`config.mk`:
```
export PLATFORM = ihp-sg13g2
export DESIGN_NAME = alu_seq_core_flat
export DESIGN_NICKNAME = d
export VERILOG_FILES = /design/src/rtl/alu_seq_core_if.sv /design/src/rtl/alu_seq_core.sv /design/src/flat_wrapper.sv
export SDC_FILE = /design/constraint.sdc
export NUM_CORES = 1
export LEC_CHECK = 0
export ABC_AREA = 1
export BUFFER_PORTS_ARGS = -buffer_cell sg13g2_buf_2
export CAP_MARGIN = 15
export CELL_PAD_IN_SITES_DETAIL_PLACEMENT = 1
export CELL_PAD_IN_SITES_GLOBAL_PLACEMENT = 1
export CORE_MARGIN = 24
export CORE_UTILIZATION = 47
export CTS_CLUSTER_DIAMETER = 60
export DETAILED_ROUTE_END_ITERATION = 8
export GPL_ROUTABILITY_DRIVEN = 0
export PLACE_DENSITY = 0.82
export REMOVE_ABC_BUFFERS = 1
export SYNTH_ARGS = -nofsm -noshare
export SYNTH_HDL_FRONTEND = slang
export SYNTH_SLANG_ARGS = --single-unit
```
`constraint.sdc`:
```
create_clock -name clk -period 4.1 [get_ports clk]
set_clock_uncertainty 0.15 [all_clocks]
set_input_delay 0.205 -clock clk [delete_from_list [all_inputs] [get_ports clk]]
set_output_delay 0.205 -clock clk [all_outputs]
set_load 0.03 [all_outputs]
```
`src/rtl/alu_seq_core_if.sv`:
```
// alu_seq_core_if: operand/control inputs and result/flag/LED outputs of alu_seq_core
interface alu_seq_core_if #(parameter int WIDTH = 32);
    logic             start, busy, done;
    logic [3:0]       ALU_OP;
    logic [WIDTH-1:0] A, B, F, F_HI;
    logic [2:0]       F_LED_SW;
    logic             ZF, CF, OF, SF;
    logic [7:0]       LED;
    modport master(output start, ALU_OP, A, B, F_LED_SW,
                   input busy, done, F, F_HI, ZF, CF, OF, SF, LED);
    modport slave(input start, ALU_OP, A, B, F_LED_SW,
                  output busy, done, F, F_HI, ZF, CF, OF, SF, LED);
endinterface

```
`src/rtl/alu_seq_core.sv`:
```
// alu_seq_core: multi-cycle ALU with latched operands, iterative unsigned multiply,
// status flags, start/busy/done handshake and an LED byte-view mux
module alu_seq_core #(parameter int WIDTH = 32) (
    input logic clk,
    input logic rst,
    alu_seq_core_if.slave bus
);
    localparam int SW = $clog2(WIDTH);
    localparam int CW = $clog2(WIDTH + 1);
    typedef enum logic [1:0] {IDLE, CALC, MUL, DONE} state_t;
    state_t           state, state_n;
    logic [3:0]       op;
    logic [WIDTH-1:0] a, b, ph, pl, res, mh, ml;
    logic [CW-1:0]    cnt;
    logic [WIDTH:0]   sum, dif, ps;
    logic             cf_c, of_c, accept, last;
    logic [63:0]      fx, hx;

    assign accept = (state == IDLE || state == DONE) && bus.start;
    assign last   = cnt == CW'(1);

    always_ff @(posedge clk) state <= rst ? IDLE : state_n;

    always_comb begin
        state_n = state;
        if (state == IDLE || state == DONE)
            state_n = bus.start ? (bus.ALU_OP == 4'b1000 ? MUL : CALC) : IDLE;
        else if (state == CALC || last)
            state_n = DONE;
    end

    assign sum = {1'b0, a} + {1'b0, b};
    assign dif = {1'b0, a} - {1'b0, b};
    // One shift-add step: high half accumulates A when the low multiplier bit is set
    assign ps  = {1'b0, ph} + (pl[0] ? {1'b0, a} : '0);
    assign mh  = ps[WIDTH:1];
    assign ml  = {ps[0], pl[WIDTH-1:1]};

    always_comb begin
        res  = op[3]         ? '0 :
               op[2:0] == 0  ? a & b :
               op[2:0] == 1  ? a | b :
               op[2:0] == 2  ? a ^ b :
               op[2:0] == 3  ? ~(a | b) :
               op[2:0] == 4  ? sum[WIDTH-1:0] :
               op[2:0] == 5  ? dif[WIDTH-1:0] :
               op[2:0] == 6  ? WIDTH'($signed(a) < $signed(b)) :
                               a << b[SW-1:0];
        cf_c = op == 4'd4 ? sum[WIDTH] : op == 4'd5 ? dif[WIDTH] : 1'b0;
        of_c = op == 4'd4 ? (a[WIDTH-1] == b[WIDTH-1]) && (sum[WIDTH-1] != a[WIDTH-1]) :
               op == 4'd5 ? (a[WIDTH-1] != b[WIDTH-1]) && (dif[WIDTH-1] != a[WIDTH-1]) : 1'b0;
    end

    always_ff @(posedge clk) begin
        if (rst) begin
            {bus.F, bus.F_HI, bus.ZF, bus.CF, bus.OF, bus.SF} <= '0;
            {a, b, op, ph, pl, cnt} <= '0;
        end else begin
            if (accept) begin
                a   <= bus.A;
                b   <= bus.B;
                op  <= bus.ALU_OP;
                cnt <= CW'(WIDTH);
                ph  <= '0;
                pl  <= bus.B;
            end
            if (state == CALC) begin
                bus.F    <= res;
                bus.F_HI <= '0;
                bus.ZF   <= res == '0;
                bus.CF   <= cf_c;
                bus.OF   <= of_c;
                bus.SF   <= res[WIDTH-1];
            end
            if (state == MUL) begin
                ph  <= mh;
                pl  <= ml;
                cnt <= cnt - 1'b1;
                if (last) begin
                    bus.F    <= ml;
                    bus.F_HI <= mh;
                    bus.ZF   <= {mh, ml} == '0;
                    bus.CF   <= |mh;
                    bus.OF   <= |mh;
                    bus.SF   <= mh[WIDTH-1];
                end
            end
        end
    end

    assign bus.busy = state == CALC || state == MUL;
    assign bus.done = state == DONE;
    // Zero-extend to 64 bits so byte selects beyond WIDTH/8 naturally read 0
    assign fx = 64'(bus.F);
    assign hx = 64'(bus.F_HI);
    assign bus.LED = bus.F_LED_SW == 3'b111 ? {4'b0, bus.ZF, bus.CF, bus.OF, bus.SF} :
                     bus.F_LED_SW[2]        ? 8'(hx >> {bus.F_LED_SW[1:0], 3'b000}) :
                                              8'(fx >> {bus.F_LED_SW[1:0], 3'b000});
endmodule

```
`src/flat_wrapper.sv`:
```
// flat-port wrapper written by rule: the top's interface ports become plain ports
module alu_seq_core_flat 
#(parameter int WIDTH = 32)
  (clk, rst, bus_start, bus_ALU_OP, bus_A, bus_B, bus_F_LED_SW, bus_busy, bus_done, bus_F, bus_F_HI, bus_ZF, bus_CF, bus_OF, bus_SF, bus_LED);
  alu_seq_core_if #(.WIDTH(WIDTH)) bus_i ();
  input logic clk;
  input logic rst;
  input wire logic [$bits(bus_i.start)-1:0] bus_start;
  input wire logic [$bits(bus_i.ALU_OP)-1:0] bus_ALU_OP;
  input wire logic [$bits(bus_i.A)-1:0] bus_A;
  input wire logic [$bits(bus_i.B)-1:0] bus_B;
  input wire logic [$bits(bus_i.F_LED_SW)-1:0] bus_F_LED_SW;
  output wire logic [$bits(bus_i.busy)-1:0] bus_busy;
  output wire logic [$bits(bus_i.done)-1:0] bus_done;
  output wire logic [$bits(bus_i.F)-1:0] bus_F;
  output wire logic [$bits(bus_i.F_HI)-1:0] bus_F_HI;
  output wire logic [$bits(bus_i.ZF)-1:0] bus_ZF;
  output wire logic [$bits(bus_i.CF)-1:0] bus_CF;
  output wire logic [$bits(bus_i.OF)-1:0] bus_OF;
  output wire logic [$bits(bus_i.SF)-1:0] bus_SF;
  output wire logic [$bits(bus_i.LED)-1:0] bus_LED;
  assign bus_i.start = bus_start;
  assign bus_i.ALU_OP = bus_ALU_OP;
  assign bus_i.A = bus_A;
  assign bus_i.B = bus_B;
  assign bus_i.F_LED_SW = bus_F_LED_SW;
  assign bus_busy = bus_i.busy;
  assign bus_done = bus_i.done;
  assign bus_F = bus_i.F;
  assign bus_F_HI = bus_i.F_HI;
  assign bus_ZF = bus_i.ZF;
  assign bus_CF = bus_i.CF;
  assign bus_OF = bus_i.OF;
  assign bus_SF = bus_i.SF;
  assign bus_LED = bus_i.LED;
  alu_seq_core #(.WIDTH(WIDTH)) u_core (.clk(clk), .rst(rst), .bus(bus_i));
endmodule
```
`ihp-sg13g2_excerpts/config.mk`:
```
# Excerpt of ihp-sg13g2/config.mk
# A value set with ?= is a default, which the design's own settings replace.
export DONT_USE_CELLS += \
sg13g2_lgcp_1 \
sg13g2_sighold \
sg13g2_slgcp_1 \
sg13g2_dfrbp_2
export CORE_MARGIN ?= 17.5
export PLACE_DENSITY ?= 0.65
export MIN_ROUTING_LAYER    ?= Metal2
export MAX_ROUTING_LAYER    ?= Metal5
```
`ihp-sg13g2_excerpts/tech.lef`:
```
# Excerpt of ihp-sg13g2/lef/sg13g2_tech.lef
LAYER Metal1
  TYPE ROUTING ;
  DIRECTION HORIZONTAL ;
  PITCH 0.42 ;
  WIDTH 0.16 ;
END Metal1
LAYER Metal2
  TYPE ROUTING ;
  DIRECTION VERTICAL ;
  PITCH 0.48 ;
  WIDTH 0.20 ;
END Metal2
LAYER Metal3
  TYPE ROUTING ;
  DIRECTION HORIZONTAL ;
  PITCH 0.42 ;
  WIDTH 0.20 ;
END Metal3
LAYER Metal4
  TYPE ROUTING ;
  DIRECTION VERTICAL ;
  PITCH 0.48 ;
  WIDTH 0.20 ;
END Metal4
LAYER Metal5
  TYPE ROUTING ;
  DIRECTION HORIZONTAL ;
  PITCH 0.42 ;
  WIDTH 0.20 ;
END Metal5
# Excerpt of ihp-sg13g2/lef/sg13g2_stdcell.lef
SITE CoreSite
  CLASS CORE ;
  SIZE 0.48 BY 3.78 ;
END CoreSite
```
`ihp-sg13g2_excerpts/setRC.tcl`:
```
# Excerpt of ihp-sg13g2/setRC.tcl
# Resistance in kohm and capacitance in pF, per um of wire. Final timing uses extracted values instead.
set_layer_rc -layer Metal2 -resistance 2.53519E-03 -capacitance 1.69121E-04
set_layer_rc -layer Metal3 -resistance 1.54329E-03 -capacitance 1.82832E-04
set_layer_rc -layer Metal4 -resistance 6.31424E-04 -capacitance 1.66454E-04
set_layer_rc -layer Metal5 -resistance 6.84051E-04 -capacitance 8.57431E-05
set_wire_rc -signal -resistance 2.07259E-03 -capacitance 1.73072E-04
set_wire_rc -clock -resistance 2.48603E-03 -capacitance 1.44812E-04
```
`ihp-sg13g2_excerpts/cells.lib`:
```
/* Parts of the Liberty data used for synthesis and timing (excerpt, values as in the source).
   Cells: for some kinds of gate, the type with the most instances after synthesis of run 1. It also
   covers part of the worst setup path after synthesis of run 1. Delay tables are given for some
   arcs of that path, cut to the rows and columns near its slews and loads. Everything else is left
   out. */
/* ihp-sg13g2/lib/sg13g2_stdcell_typ_1p20V_25C.lib */
library (sg13g2_stdcell_typ_1p20V_25C) {
  delay_model : table_lookup;
  capacitive_load_unit (1,pf);
  leakage_power_unit : "1pW";
  time_unit : "1ns";
  voltage_unit : "1V";
  nom_temperature : 25;
  nom_voltage : 1.2;
  operating_conditions (sg13g2_stdcell_typ_1p20V_25C) {
    process : 1;
    temperature : 25;
    voltage : 1.2;
  }
  lu_table_template (TIMING_DELAY_7x7ds1) {
    variable_1 : input_net_transition;
    variable_2 : total_output_net_capacitance;
  }
  cell (sg13g2_a21oi_1) {
    area : 9.072;
    cell_leakage_power : 114.477;
    pin (Y) {
      direction : "output";
      function : "!((A1*A2)+B1)";
    }
    pin (A1) {
      direction : "input";
      capacitance : 0.00301392;
      rise_capacitance : 0.00298592;
      fall_capacitance : 0.00304192;
    }
    pin (A2) {
      direction : "input";
      capacitance : 0.00304949;
      rise_capacitance : 0.00309582;
      fall_capacitance : 0.00300316;
    }
    pin (B1) {
      direction : "input";
      capacitance : 0.00287829;
      rise_capacitance : 0.0029488;
      fall_capacitance : 0.00280779;
    }
  }
  cell (sg13g2_buf_16) {
    area : 45.36;
    pin (X) {
      direction : "output";
      function : "A";
      timing () {
        related_pin : "A";
        timing_sense : positive_unate;
        timing_type : combinational;
        cell_fall (TIMING_DELAY_7x7ds1) {
          index_1 ("0.0186, 0.0966");
          index_2 ("0.001, 0.3744");
          values ( \
            "0.0631229, 0.12956", \
            "0.100157, 0.167888" \
          );
        }
      }
    }
    pin (A) {
      direction : "input";
      capacitance : 0.0170499;
      rise_capacitance : 0.0173358;
      fall_capacitance : 0.016764;
    }
  }
  cell (sg13g2_dfrbpq_1) {
    area : 48.9888;
    cell_leakage_power : 510.516;
    pin (Q) {
      direction : "output";
      function : "IQ";
      timing () {
        related_pin : "CLK";
        timing_sense : non_unate;
        timing_type : rising_edge;
        cell_fall (TIMING_DELAY_7x7ds1) {
          index_1 ("0.0186, 0.0966, 0.174");
          index_2 ("0.001, 0.0234");
          values ( \
            "0.154285, 0.209118", \
            "0.191894, 0.246853", \
            "0.217177, 0.272107" \
          );
        }
      }
    }
    pin (CLK) {
      direction : "input";
      capacitance : 0.00276968;
      rise_capacitance : 0.00296935;
      fall_capacitance : 0.00253673;
    }
    pin (D) {
      direction : "input";
      capacitance : 0.00141962;
      rise_capacitance : 0.00140953;
      fall_capacitance : 0.00142972;
    }
    pin (RESET_B) {
      direction : "input";
      capacitance : 0.00508666;
      rise_capacitance : 0.00509659;
      fall_capacitance : 0.00507838;
    }
    ff (IQ,IQN) {
      clear : "RESET_B'";
      clocked_on : "CLK";
      next_state : "D";
    }
  }
  cell (sg13g2_inv_1) {
    area : 5.4432;
    cell_leakage_power : 63.0032;
    pin (Y) {
      direction : "output";
      function : "!(A)";
    }
    pin (A) {
      direction : "input";
      capacitance : 0.00286745;
      rise_capacitance : 0.0029192;
      fall_capacitance : 0.00281571;
    }
  }
  cell (sg13g2_inv_2) {
    area : 7.2576;
    pin (Y) {
      direction : "output";
      function : "!(A)";
      timing () {
        related_pin : "A";
        timing_sense : negative_unate;
        timing_type : combinational;
        cell_fall (TIMING_DELAY_7x7ds1) {
          index_1 ("0.0186, 0.0966, 0.174");
          index_2 ("0.001, 0.0468, 0.078");
          values ( \
            "0.0173028, 0.0716669, 0.106156", \
            "0.0342181, 0.117249, 0.15504", \
            "0.0429622, 0.15119, 0.195612" \
          );
        }
      }
    }
    pin (A) {
      direction : "input";
      capacitance : 0.00567488;
      rise_capacitance : 0.0057764;
      fall_capacitance : 0.00557335;
    }
  }
  cell (sg13g2_nand2_1) {
    area : 7.2576;
    cell_leakage_power : 81.2456;
    pin (Y) {
      direction : "output";
      function : "!(A*B)";
    }
    pin (A) {
      direction : "input";
      capacitance : 0.00288593;
      rise_capacitance : 0.00292764;
      fall_capacitance : 0.00284422;
    }
    pin (B) {
      direction : "input";
      capacitance : 0.00297812;
      rise_capacitance : 0.00309603;
      fall_capacitance : 0.0028602;
    }
  }
  cell (sg13g2_nand2_2) {
    area : 10.8864;
    pin (Y) {
      direction : "output";
      function : "!(A*B)";
      timing () {
        related_pin : "A";
        timing_sense : negative_unate;
        timing_type : combinational;
        cell_rise (TIMING_DELAY_7x7ds1) {
          index_1 ("0.0186, 0.0966, 0.174");
          index_2 ("0.001, 0.0468, 0.078");
          values ( \
            "0.0204448, 0.0866931, 0.130066", \
            "0.0389719, 0.129352, 0.17423", \
            "0.0479238, 0.162963, 0.213153" \
          );
        }
      }
      timing () {
        related_pin : "B";
        timing_sense : negative_unate;
        timing_type : combinational;
        cell_rise (TIMING_DELAY_7x7ds1) {
          index_1 ("0.0186, 0.0966");
          index_2 ("0.001, 0.0468");
          values ( \
            "0.0246127, 0.0903247", \
            "0.0487727, 0.133504" \
          );
        }
      }
    }
    pin (A) {
      direction : "input";
      capacitance : 0.00559162;
      rise_capacitance : 0.00568422;
      fall_capacitance : 0.00549903;
    }
    pin (B) {
      direction : "input";
      capacitance : 0.00571313;
      rise_capacitance : 0.00595231;
      fall_capacitance : 0.00547395;
    }
  }
  cell (sg13g2_nor2_2) {
    area : 10.8864;
    pin (Y) {
      direction : "output";
      function : "!(A+B)";
      timing () {
        related_pin : "A";
        timing_sense : negative_unate;
        timing_type : combinational;
        cell_rise (TIMING_DELAY_7x7ds1) {
          index_1 ("0.0186, 0.0966");
          index_2 ("0.001, 0.0234");
          values ( \
            "0.0393946, 0.106203", \
            "0.0627281, 0.136898" \
          );
        }
      }
    }
    pin (A) {
      direction : "input";
      capacitance : 0.00580332;
      rise_capacitance : 0.0057576;
      fall_capacitance : 0.00584904;
    }
    pin (B) {
      direction : "input";
      capacitance : 0.00560432;
      rise_capacitance : 0.00575112;
      fall_capacitance : 0.00545751;
    }
  }
  cell (sg13g2_nor3_2) {
    area : 16.3296;
    pin (Y) {
      direction : "output";
      function : "!(A+B+C)";
      timing () {
        related_pin : "C";
        timing_sense : negative_unate;
        timing_type : combinational;
        cell_fall (TIMING_DELAY_7x7ds1) {
          index_1 ("0.0186, 0.0966, 0.174");
          index_2 ("0.001, 0.0468");
          values ( \
            "0.0219158, 0.0750388", \
            "0.0433905, 0.121461", \
            "0.0543906, 0.156197" \
          );
        }
      }
    }
    pin (A) {
      direction : "input";
      capacitance : 0.00575969;
      rise_capacitance : 0.00569391;
      fall_capacitance : 0.00582547;
    }
    pin (B) {
      direction : "input";
      capacitance : 0.0057518;
      rise_capacitance : 0.00575015;
      fall_capacitance : 0.00575344;
    }
    pin (C) {
      direction : "input";
      capacitance : 0.00557185;
      rise_capacitance : 0.00574315;
      fall_capacitance : 0.00540054;
    }
  }
  cell (sg13g2_o21ai_1) {
    area : 9.072;
    cell_leakage_power : 126.64;
    pin (Y) {
      direction : "output";
      function : "!((A1+A2)*B1)";
    }
    pin (A1) {
      direction : "input";
      capacitance : 0.00337155;
      rise_capacitance : 0.00346418;
      fall_capacitance : 0.00327892;
    }
    pin (A2) {
      direction : "input";
      capacitance : 0.0033406;
      rise_capacitance : 0.00352754;
      fall_capacitance : 0.00315366;
    }
    pin (B1) {
      direction : "input";
      capacitance : 0.00320963;
      rise_capacitance : 0.00329962;
      fall_capacitance : 0.00311964;
    }
  }
}
```
### Cells and area after synthesis of run 1, for the excerpt's cell types

Cells by type:

| library cell | count | area of all instances (um^2) |
|---|---|---|
| nand2_1 | 494 | 3585.3 |
| a21oi_1 | 433 | 3928.2 |
| o21ai_1 | 293 | 2658.1 |
| inv_1 | 242 | 1317.3 |
| dfrbpq_1 | 208 | 10189.7 |
| nand2_2 | 140 | 1524.1 |
| inv_2 | 25 | 181.4 |
| buf_16 | 15 | 680.4 |
| nor2_2 | 15 | 163.3 |
| nor3_2 | 3 | 49.0 |
| other types (28) | 858 | 8503.4 |
| all cells | 2726 | 32780.1 |

### Cell delays on the worst setup path before layout of run 1

OpenSTA, ideal clock, no wires.

| start of the path | value |
|---|---|
| kind | reg-to-reg |
| launch clock arrival | 0.0000 ns |

Arc by arc:

| library cell | timing arc | edges | input slew (ns) | fanout | load capacitance (pF) | arc delay (ns) |
|---|---|---|---|---|---|---|
| dfrbpq_1 | CLK to Q | rise to fall | 0.0000 | 1 | 0.0168 | 0.1839 |
| buf_16 | A to X | fall to fall | 0.0597 | 2 | 0.0388 | 0.0894 |
| buf_16 | A to X | fall to fall | 0.0246 | 10 | 0.0336 | 0.0718 |
| nor2_2 | A to Y | fall to rise | 0.0225 | 3 | 0.0145 | 0.0811 |
| inv_2 | A to Y | rise to fall | 0.0771 | 1 | 0.0055 | 0.0374 |
| nand2_2 | B to Y | fall to rise | 0.0248 | 2 | 0.0059 | 0.0337 |
| nand3_1 | A to Y | rise to fall | 0.0294 | 2 | 0.0084 | 0.0928 |
| nand2_2 | A to Y | fall to rise | 0.0953 | 2 | 0.0059 | 0.0483 |
| nand3_1 | A to Y | rise to fall | 0.0374 | 2 | 0.0083 | 0.0955 |
| nand2_2 | A to Y | fall to rise | 0.1012 | 2 | 0.0059 | 0.0493 |
| nand3_1 | A to Y | rise to fall | 0.0384 | 2 | 0.0084 | 0.0962 |
| nand2_2 | A to Y | fall to rise | 0.0996 | 2 | 0.0059 | 0.0491 |
| (+20 left out) | n/a | n/a | n/a | n/a | n/a | n/a |
| nand2_2 | A to Y | rise to fall | 0.0327 | 1 | 0.0055 | 0.0418 |
| nand2_2 | A to Y | fall to rise | 0.0342 | 1 | 0.0057 | 0.0314 |
| nand2_2 | A to Y | rise to fall | 0.0328 | 1 | 0.0055 | 0.0418 |
| nand2_2 | A to Y | fall to rise | 0.0317 | 1 | 0.0057 | 0.0307 |
| nand2_2 | A to Y | rise to fall | 0.0338 | 1 | 0.0055 | 0.0421 |
| nand2_2 | A to Y | fall to rise | 0.0349 | 1 | 0.0057 | 0.0316 |
| nand2_2 | A to Y | rise to fall | 0.0314 | 1 | 0.0055 | 0.0414 |
| nand2_2 | A to Y | fall to rise | 0.0314 | 2 | 0.0086 | 0.0351 |
| nand2_2 | A to Y | rise to fall | 0.0378 | 1 | 0.0058 | 0.0439 |
| nor3_2 | B to Y | fall to rise | 0.0333 | 1 | 0.0057 | 0.0906 |
| nor3_2 | C to Y | rise to fall | 0.0804 | 1 | 0.0055 | 0.0461 |
| nor2b_2 | A to Y | fall to rise | 0.0342 | 1 | 0.0014 | 0.0361 |

| at the end point | value |
|---|---|
| data arrival time | 2.6934 ns |
| data required time | 3.8320 ns |
| path slack | 1.1386 ns |

==> results of run 1 <==
what timing repair did:
action,4_1_cts,5_1_grt
setup buffers,1,1
endpoints found under the hold margin,93,0
gates resized for setup,0,10
setup endpoints to repair,2,10
pin swaps,1,0
hold buffers,65,0
where the power goes:
group          internal [mW]  switching (mW)
logic                   1.06            2.52
clock network           1.73           0.821
registers               3.14           0.260
total                   5.93            3.60
layout by cell type, fill, tap and decap left out, drive strengths merged, types with 11 or more instances in the layout:
master	n
nand2	634
a21oi	439
buf	422
o21ai	293
inv	291
tiehi	208
dfrbpq	208
nor2	195
nand3	111
a22oi	66
dlygate4sd3	65
nand2b	58
nor3	40
a221oi	38
xnor2	36
nor2b	23
a21o	15
xor2	13
nor4	12
nand3b	11
metal layers:
layer | part of all wire [%] | vias to the layer above
Metal5 | 0.19 | -
Metal4 | 8.7 | 34
Metal3 | 43 | 1099
Metal2 | 48 | 9911
Metal1 | - | 9908
flip-flops by register name (all words and copies together) (netlist names):
name,count
u_core.a,32
u_core.bus.ZF,1
u_core.bus.SF,1
u_core.cnt,6
u_core.ph,32
u_core.bus.F_HI,32
u_core.bus.F,32
u_core.pl,32
u_core.state,2
u_core.b,32
u_core.bus.OF,1
u_core.op,4
u_core.bus.CF,1
layout make-up:
cell class                 instances  area (µm²)  area share, %
clock buffer                      54        2210          5.838
clock inverter                    14       110.7         0.2924
inverter                         277        1637          4.323
multi-input combinational       2008       18150          47.95
sequential                       208       10200          26.93
tie                              208        1510          3.988
timing repair buffer             433        4042          10.68
logic make-up (layout without fill, tap and decap cells):
logic type / after synthesis / in the layout / synth area share [%]
AOI/OAI and AO/OA: 851 / 851 / 24.81
xor gates and xnor gates: 49 / 49 / 2.170
and+or+nand+nor: 1103 / 1103 / 28.10
buffers and inverters: 509 / 778 / 13.54
DFF: 208 / 208 / 31.08
other: 1 / 208 / 0.02214
muxes: 5 / 5 / 0.2768
worst max-delay path by stage:
stage,end,slack [ps],start
4_1_cts,u_core.bus.ZF$_SDFF_PP0_,50,u_core.pl[0]$_SDFFE_PP0P_
6_report,u_core.bus.ZF$_SDFF_PP0_,260,u_core.a[0]$_SDFFE_PP0P_
3_5_place_dp,u_core.bus.ZF$_SDFF_PP0_,30,u_core.pl[0]$_SDFFE_PP0P_
3_3_place_gp,u_core.bus.ZF$_SDFF_PP0_,150,u_core.pl[0]$_SDFFE_PP0P_
2_1_floorplan,u_core.ph[17]$_SDFFE_PP0P_,-370,u_core.state[0]$_SDFFE_PP0P_
5_1_grt,u_core.bus.ZF$_SDFF_PP0_,-60,u_core.a[1]$_SDFFE_PP0P_
metrics by stage:
stage	cells	worst slack (ps)	cell area, µm²	hold slack (ps)	util [%]
detailed placement	3067	25.17	34410	146.5	49.98
floorplan	2701	-365.6	31480	107.7	-
global placement	3067	154.2	34410	138.7	49.98
finish	3202	258.1	37860	9.829	54.98
global route	3202	-60.33	37860	3.567	54.98
CTS	3201	54.53	37810	12.51	54.91
synth_stat cells (6+ instances only):
library cell and count:
a21o_1 15, a21oi_1 433, a21oi_2 6, a221oi_1 38, a22oi_1 66, and3_1 8
buf_1 172, buf_16 15, buf_2 6, buf_4 10, buf_8 28, dfrbpq_1 208
inv_1 242, inv_2 25, inv_4 6, nand2_1 494, nand2_2 140, nand2b_1 57
nand3_1 111, nand3b_1 11, nand4_1 6, nor2_1 180, nor2_2 15, nor2b_1 20
nor3_1 37, nor4_1 12, o21ai_1 293, xnor2_1 36, xor2_1 13
critical path, delay by kind of cell (launching register included):
family	cells	cell delay [ps]
xor+xnor	1	130
simple gates	33	2850
flops	1	280
compound gates	2	190
buf+inv	1	110
==> metrics.log, run 1 <==
INFO  metric area_growth_syn_to_layout = 15.47%
INFO  metric grt-busiest-layer = Metal2
INFO  metric metal3_wirelength = 46.13 mm
INFO  metric cts-buffers-inserted = 42
INFO  metric globalRoutemetal4Util = 1.843%
INFO  metric grt_max_degree = 9
INFO  metric die_y = 312.1 µm
INFO  metric fraction_of_layout_instances_using_a_drive_strength_above_1 = 13.34%
INFO  metric num_io_pins = 152
INFO  metric clkSinkCount = 208
INFO  metric seq_area_frac_synth = 31.08%
INFO  metric vdd.ir_drop.worst = 7.424 mV
INFO  metric achievable-frequency = 260.3 MHz
INFO  metric number_of_global_route_vias_before_repair = 20680
INFO  metric worst_case_clock_buffer_depth = 3
INFO  metric pwr_density_cell = 251.7 nW/µm²
INFO  metric insertedDiodeCount = 0
INFO  metric setup_viol = 0
INFO  metric floorplan.die.width = 312.1 µm
INFO  metric wire_per_inst = 33.68 µm
INFO  metric origin_of_the_worst_min_delay_path = bus_A[16]
INFO  metric nNetsFinal = 3252
INFO  metric groute.layer.metal2.usage = 34.89%
INFO  metric drt_first_pass_iters = 5
INFO  metric total_leakage_power = 1772 nW
INFO  metric routed-wl-metal4 = 9.358 mm
INFO  metric dpl.hpwl = 84.48 mm
INFO  metric timing.max_cap.violations = 0
INFO  metric rows = 69
INFO  metric netlist_top_cells_area = dfrbpq_1 (31%), a21oi_1 (12%), nand2_1 (11%), o21ai_1 (8.1%), nand2_2 (4.6%)
INFO  metric root_cell_of_the_clock_tree = buf_8
INFO  metric yosys.area.top_type_share = 31.08%
INFO  metric synthDominantAreaCellType = dfrbpq_1
INFO  metric final_setup_tns = 0 ps
INFO  metric cp_common_cell = nand2_2
INFO  metric critical_path.max_fanout = 4
INFO  metric initialDrtViolationCount = 1803
INFO  metric residual_drc_count = 0
INFO  metric antenna_found_initial = 0
INFO  metric design.die.area = 97410 µm²
INFO  metric timing.slew.headroom = 76.74%
INFO  metric synthCells = 2726
INFO  metric run_status = finished, final reports clean
INFO  metric io_buffers = 151
INFO  metric post-route-period-util = 93.70%
INFO  metric critical_path_arrival = 3910 ps
INFO  metric period_needed = 3842 ps
INFO  metric grt_pass1_wl = 160.2 mm
INFO  metric yosysWarnings = 1
INFO  metric critical_path_data_required_time = 4170 ps
INFO  metric tritoncts = done
INFO  metric hold_path_depth = 3
INFO  metric viasPerCell = 6.543
INFO  metric timing_worst_setup_path_type = flip-flop to flip-flop
INFO  metric min_delay_worst_endpoint = u_core.a[16]$_SDFFE_PP0P_
INFO  metric ys_dominant_reg_cell = dfrbpq_1
INFO  metric post_synth.cell_area_avg = 12.03 µm²
INFO  metric track_usage = 14.23%
INFO  metric worst-r2r-setup-slack = 260 ps
INFO  metric vias = 20950
INFO  metric cpMaxStageDelayCell = dfrbpq_1
INFO  metric worst_r2r_end = u_core.bus.ZF$_SDFF_PP0_
INFO  metric antenna_violating_nets_post_route = 0
INFO  metric crit_path_max_incr_delay = 280 ps
INFO  metric cts_max_level = 3
INFO  metric netlist_area_pre_place = 32780 µm²
INFO  metric wl_metal2 = 52.14 mm
INFO  metric timing.reg2reg.worst_path_depth = 37
INFO  metric setup.worst_path.end_class = flip-flop
INFO  metric core_region_area = 68860 µm²
INFO  metric hold_class = input port to flip-flop
INFO  metric worst_setup_hold_path_clk_slew = 30 ps
INFO  metric globalRoute.totalOverflow = 0
INFO  metric startpoint_type = flip-flop
INFO  metric worst_skew_pair.late_latency = 330 ps
INFO  metric slew_violations = 0
INFO  metric transition_time_at_the_pin_with_the_least_slew_margin = 583.1 ps
INFO  metric finalHoldViolations = 0
INFO  metric fanout_violations = 0
INFO  metric netlist-cell-type-count = 38
INFO  metric timing.rr.start = u_core.a[0]$_SDFFE_PP0P_
INFO  metric postSynthRegisterBits = 208
INFO  metric grt.metal3_usage = 21.69%
INFO  metric power = 9.528 mW
INFO  metric starting_density = 47.61%
INFO  metric final.fill_count = 5212
INFO  metric drt_wl_total = 107.8 mm
INFO  metric tap_cells = 0
No activity file was read; power rests on OpenSTA's default activity.
==> inputs of run 2 (changes only) <==
--- a/config.mk
+++ b/config.mk
@@ -6,7 +6,7 @@
 export NUM_CORES = 1
 export LEC_CHECK = 0
 export ABC_AREA = 1
-export BUFFER_PORTS_ARGS = -buffer_cell sg13g2_buf_2
+export BUFFER_PORTS_ARGS = -buffer_cell sg13g2_buf_1
 export CAP_MARGIN = 15
 export CELL_PAD_IN_SITES_DETAIL_PLACEMENT = 1
 export CELL_PAD_IN_SITES_GLOBAL_PLACEMENT = 1
@@ -15,6 +15,7 @@
 export CTS_CLUSTER_DIAMETER = 60
 export DETAILED_ROUTE_END_ITERATION = 8
 export GPL_ROUTABILITY_DRIVEN = 0
+export GPL_TIMING_DRIVEN = 0
 export PLACE_DENSITY = 0.82
 export REMOVE_ABC_BUFFERS = 1
 export SYNTH_ARGS = -nofsm -noshare
==> metrics.log, run 2 (synthesized netlist as in run 1, its figures left out) <==
INFO  metric run_status = finished, final reports clean
INFO  metric timing_worst_setup_path_type = flip-flop to flip-flop
INFO  metric cpMaxStageDelayCell = dfrbpq_2
INFO  metric critical_path.max_fanout = 8
INFO  metric rows = 69
INFO  metric achievable-frequency = 253.8 MHz
INFO  metric hold_class = input port to flip-flop
INFO  metric fraction_of_layout_instances_using_a_drive_strength_above_1 = 9.681%
INFO  metric fanout_violations = 0
INFO  metric residual_drc_count = 0
INFO  metric num_io_pins = 152
INFO  metric slew_violations = 0
INFO  metric worst_setup_hold_path_clk_slew = 30 ps
INFO  metric cts-buffers-inserted = 42
INFO  metric globalRoute.totalOverflow = 0
INFO  metric final_cells = 3264
INFO  metric crit_buf_inv = 10
INFO  metric setup.worst_path.end_class = flip-flop
INFO  metric clkSinkCount = 208
INFO  metric grt_pass1_wl = 161.8 mm
INFO  metric cts_max_level = 3
INFO  metric transition_time_at_the_pin_with_the_least_slew_margin = 446.7 ps
INFO  metric tap_cells = 0
INFO  metric insertedDiodeCount = 0
INFO  metric antenna_found_initial = 0
INFO  metric track_usage = 14.46%
INFO  metric critical_path_data_required_time = 4150 ps
INFO  metric place_ws = -406.4 ps
INFO  metric internal_power = 6.007 mW
INFO  metric final_setup_tns = 0 ps
INFO  metric critical_path_arrival = 3990 ps
INFO  metric period_needed = 3939 ps
INFO  metric post_place_cells = 3110
INFO  metric vdd.ir_drop.worst = 8.457 mV
INFO  metric clock_power_share = 26.7%
INFO  metric finalHoldViolations = 0
INFO  metric viasPerCell = 6.600
INFO  metric worst_case_clock_buffer_depth = 3
INFO  metric final.fill_count = 5320
INFO  metric tritoncts = done
INFO  metric pwr_density_cell = 252.6 nW/µm²
INFO  metric power_switching = 3.653 mW
INFO  metric timing.critical_path.max_delay_family = simple AND/OR/NAND/NOR gates
INFO  metric total_leakage_power = 1726 nW
INFO  metric dpl.hpwl = 87.04 mm
INFO  metric crit_path_max_incr_delay = 230 ps
INFO  metric timing.max_cap.violations = 0
INFO  metric drt_wl_total = 111.0 mm
INFO  metric design.die.area = 97410 µm²
INFO  metric setup_viol = 0
INFO  metric timing.slew.headroom = 82.18%
INFO  metric antenna_violating_nets_post_route = 0
INFO  metric wire_per_inst = 34.02 µm
INFO  metric initialDrtViolationCount = 1956
INFO  metric io_buffers = 151
INFO  metric area_growth_syn_to_layout = 16.66%
INFO  metric core_region_area = 68860 µm²
INFO  metric worst_hold_slack = 32.81 ps
INFO  metric power.sequential.fraction = 35.1%
INFO  metric die_y = 312.1 µm
INFO  metric combinationalPowerShare = 38.2%
INFO  metric post-route-period-util = 96.08%
INFO  metric power.share.switching = 37.81%
INFO  metric number_of_global_route_vias_before_repair = 20990
INFO  metric root_cell_of_the_clock_tree = buf_8
INFO  metric vias = 21540
INFO  metric grt_max_degree = 9
INFO  metric worst_skew_pair.late_latency = 330 ps
INFO  metric starting_density = 47.61%
INFO  metric layout_commonest_cell = nand2_1
INFO  metric floorplan.die.width = 312.1 µm
INFO  metric power = 9.662 mW
INFO  metric drt_first_pass_iters = 7
INFO  metric commonest_cells_after_routing_fill_and_taps_aside = nand2_1 (490), a21oi_1 (431), buf_1 (408), o21ai_1 (293), inv_1 (240)
INFO  metric startpoint_type = flip-flop
INFO  metric cp_common_cell = buf_1
INFO  metric timing.final.ws_setup = 160.6 ps
INFO  metric nNetsFinal = 3317
run 2: repair_timing:
item                                    CTS  global route
endpoints found under the setup margin    9            15
setup buffers                             1            34
endpoints found under the hold margin    92             1
pin swaps                                 1             9
hold buffers                             62             1
resized for setup                        15            55
run 2: layout make-up:
class                           instances  area (µm²)  area share (%)
Multi-Input combinational cell       2008       18210           47.62
Inverter                              277        1644           4.298
Clock buffer                           57        2259           5.906
Clock inverter                          8       61.69          0.1613
Tie cell                              208        1510           3.947
Sequential cell                       208       10200           26.66
Timing Repair Buffer                  498        4362           11.40
run 2: path summary, 6_finish.rpt:
kind | slack [ps] | from | endpoint | cells past startpoint
setup reg to reg | 160 | u_core.b[0]$_SDFFE_PP0P_ | u_core.bus.ZF$_SDFF_PP0_ | 37
hold / removal | 30 | bus_B[5] | u_core.pl[5]$_SDFFE_PP0P_ | 3
hold reg to reg | 150 | u_core.bus.F_HI[27]$_SDFF_PP0_ | u_core.bus.F_HI[27]$_SDFF_PP0_ | 2
setup / recovery | 160 | u_core.b[0]$_SDFFE_PP0P_ | u_core.bus.ZF$_SDFF_PP0_ | 37
run 2: routing by layer:
layer   wire length [µm]  track usage (%)  part of all wire, %  vias up
Metal1                 -                -                    -    10010
Metal5               487          0.08411                 0.44        -
Metal4             10120            1.430                  9.1       38
Metal2             54080            36.34                   49    10320
Metal3             46340            21.59                   42     1176
run 2: power groups by stage:
stage | clock network, mW | logic (mW) | registers, mW
global route | 2.65 | 4.00 | 3.42
global placement | 0 | 3.14 | 3.46
floorplan | 0 | 2.09 | 3.42
detailed placement | 0 | 3.41 | 3.39
CTS | 2.54 | 3.48 | 3.37
finish | 2.58 | 3.69 | 3.39
run 2: tightest hold or removal path: cells and delay by family:
kind | cells | cell delay (ps)
and+or+nand+nor | 1 | 100
AOI/OAI and AO/OA | 1 | 100
buffers and inverters | 1 | 50
run 2: per-stage QoR:
step	cell area, µm²	util [%]
CTS	37810	54.91
global placement	32580	47.31
finish	38250	55.54
detailed placement	34450	50.03
global route	38250	55.54
floorplan	31480	-
==> inputs of run 3 (changes only) <==
--- a/config.mk
+++ b/config.mk
@@ -8,10 +8,8 @@
 export ABC_AREA = 1
 export BUFFER_PORTS_ARGS = -buffer_cell sg13g2_buf_1
 export CAP_MARGIN = 15
-export CELL_PAD_IN_SITES_DETAIL_PLACEMENT = 1
-export CELL_PAD_IN_SITES_GLOBAL_PLACEMENT = 1
 export CORE_MARGIN = 24
-export CORE_UTILIZATION = 47
+export CORE_UTILIZATION = 62
 export CTS_CLUSTER_DIAMETER = 60
 export DETAILED_ROUTE_END_ITERATION = 8
 export GPL_ROUTABILITY_DRIVEN = 0
==> constraint.sdc (replaced) <==
create_clock -name clk -period 4.5 [get_ports clk]
set_clock_uncertainty 0.15 [all_clocks]
set_input_delay 0.225 -clock clk [delete_from_list [all_inputs] [get_ports clk]]
set_output_delay 0.225 -clock clk [all_outputs]
set_load 0.03 [all_outputs]
==> metrics.log, run 3 (synthesized netlist as in run 1, its figures left out) <==
INFO  metric run_status = finished, final reports clean
INFO  metric number_of_global_route_vias_before_repair = 19400
INFO  metric worst-r2r-setup-slack = 310 ps
INFO  metric transition_time_at_the_pin_with_the_least_slew_margin = 528.0 ps
INFO  metric globalRoute.totalOverflow = 0
INFO  metric timing.slew.headroom = 78.94%
INFO  metric drt_wl_total = 94.88 mm
INFO  metric timing.max_cap.violations = 0
INFO  metric power = 8.206 mW
INFO  metric worst_setup_hold_path_clk_slew = 30 ps
INFO  metric critical_path.max_fanout = 8
INFO  metric achievable-frequency = 238.6 MHz
INFO  metric worst_r2r_end = u_core.bus.ZF$_SDFF_PP0_
INFO  metric initialDrtViolationCount = 2009
INFO  metric tritoncts = done
INFO  metric timing.critical_path.max_delay_family = simple AND/OR/NAND/NOR gates
INFO  metric num_io_pins = 152
INFO  metric fanout_violations = 0
INFO  metric slew_violations = 0
INFO  metric setup_viol = 0
INFO  metric crit_path_max_incr_delay = 210 ps
INFO  metric min_delay_worst_endpoint = u_core.a[31]$_SDFFE_PP0P_
INFO  metric pwr_density_cell = 220.6 nW/µm²
INFO  metric clkSinkCount = 208
INFO  metric origin_of_the_worst_min_delay_path = bus_A[31]
INFO  metric timing.reg2reg.worst_path_depth = 45
INFO  metric critical_path_data_required_time = 4530 ps
INFO  metric viasPerCell = 6.544
INFO  metric cts_max_level = 3
INFO  metric residual_drc_count = 0
INFO  metric insertedDiodeCount = 0
INFO  metric dpl.hpwl = 77.30 mm
INFO  metric grt_max_degree = 9
INFO  metric floorplan.die.width = 277.9 µm
INFO  metric area_growth_syn_to_layout = 13.47%
INFO  metric hold_path_depth = 3
INFO  metric die_y = 277.9 µm
INFO  metric post-route-period-util = 93.15%
INFO  metric antenna_found_initial = 0
INFO  metric period_needed = 4192 ps
INFO  metric timing_worst_setup_path_type = flip-flop to flip-flop
INFO  metric tap_cells = 0
INFO  metric critical_path_arrival = 4220 ps
INFO  metric nNetsFinal = 3276
INFO  metric final_util = 71.33%
INFO  metric track_usage = 15.84%
INFO  metric final.fill_count = 2559
INFO  metric vdd.ir_drop.worst = 8.894 mV
INFO  metric cpMaxStageDelayCell = dfrbpq_1
INFO  metric worst_skew_pair.late_latency = 310 ps
INFO  metric commonest_cells_after_routing_fill_and_taps_aside = nand2_1 (494), a21oi_1 (432), buf_1 (405), o21ai_1 (293), inv_1 (247)
INFO  metric worst_case_clock_buffer_depth = 3
INFO  metric layout_commonest_cell = nand2_1
INFO  metric cts-buffers-inserted = 41
INFO  metric io_buffers = 151
INFO  metric core_region_area = 52150 µm²
INFO  metric total_leakage_power = 1145 nW
INFO  metric hold_class = input port to flip-flop
INFO  metric crit_buf_inv = 5
INFO  metric root_cell_of_the_clock_tree = buf_8
INFO  metric starting_density = 62.87%
INFO  metric worst_hold_slack = 7.008 ps
INFO  metric fraction_of_layout_instances_using_a_drive_strength_above_1 = 8.209%
INFO  metric rows = 60
INFO  metric grt_pass1_wl = 141.1 mm
INFO  metric startpoint_type = flip-flop
INFO  metric finalHoldViolations = 0
INFO  metric drt_first_pass_iters = 5
INFO  metric vias = 21040
INFO  metric cp_common_cell = nand2_2
INFO  metric antenna_violating_nets_post_route = 0
INFO  metric wire_per_inst = 29.50 µm
INFO  metric final_setup_tns = 0 ps
INFO  metric setup.worst_path.end_class = flip-flop
INFO  metric design.die.area = 77250 µm²
INFO  metric timing.rr.start = u_core.b[3]$_SDFFE_PP0P_
==> run 3: how the worst max path moves through the flow <==
stage / startpoint / cells after the start / slack (ps) / endpoint
global route: u_core.b[0]$_SDFFE_PP0P_ / 44 / -1 / u_core.bus.ZF$_SDFF_PP0_
CTS: u_core.op[2]$_SDFFE_PP0P_ / 36 / 190 / u_core.bus.ZF$_SDFF_PP0_
floorplan: u_core.state[0]$_SDFFE_PP0P_ / 7 / 30 / u_core.ph[17]$_SDFFE_PP0P_
finish: u_core.b[3]$_SDFFE_PP0P_ / 45 / 310 / u_core.bus.ZF$_SDFF_PP0_
global placement: u_core.state[1]$_SDFFE_PP0P_ / 9 / -2240 / u_core.bus.ZF$_SDFF_PP0_
detailed placement: u_core.op[2]$_SDFFE_PP0P_ / 36 / 200 / u_core.bus.ZF$_SDFF_PP0_
==> run 3: power breakdown <==
part | internal [mW] | total, mW | switching [mW]
combinational | 0.951 | 3.16 | 2.21
sequential | 2.86 | 3.06 | 0.204
clock | 1.33 | 1.99 | 0.653
==> run 3: cell type report <==
| cell class | instances | area [µm²] | share of cell area [%] |
|---|---|---|---|
| clock buffer | 47 | 1871 | 5.029 |
| clock inverter | 10 | 67.13 | 0.1805 |
| inverter | 277 | 1637 | 4.400 |
| multi-input combinational | 2008 | 18150 | 48.80 |
| sequential | 208 | 10190 | 27.40 |
| tie | 208 | 1510 | 4.058 |
| timing repair buffer | 458 | 3770 | 10.14 |
==> run 3: stage by stage <==
stage                     instance area [µm²]  worst slack [ps]  std cells
after detailed placement                34470             203.8       3113
after CTS                               37160             187.2       3216
final                                   37200             308.1       3216
after global placement                  32580             -2242       2852
after floorplan                         31480             34.40       2701
after global routing                    37200            -1.107       3216
==> run 3: repair_timing <==
action	CTS	global route
gates resized for setup	0	12
endpoints found under the setup margin	0	3
setup buffers	0	1
hold buffers	46	0
hold endpoints to repair	65	0
==> run 3: worst reg2reg max path, delay by kind of cell, from the launching register on <==
kind / cells / stage delay (ps)
flip-flops: 1 / 210
buffers and inverters: 5 / 630
AND/OR/NAND/NOR: 40 / 3080
==> run 3: metal layers <==
layer   global-route usage (%)  vias to the layer above  wire length [µm]
Metal2                   37.08                     9421             40330
Metal1                       -                     9935                 -
Metal3                   24.59                     1629             41070
Metal5                  0.1340                        -               533
Metal4                   3.118                       59             12950
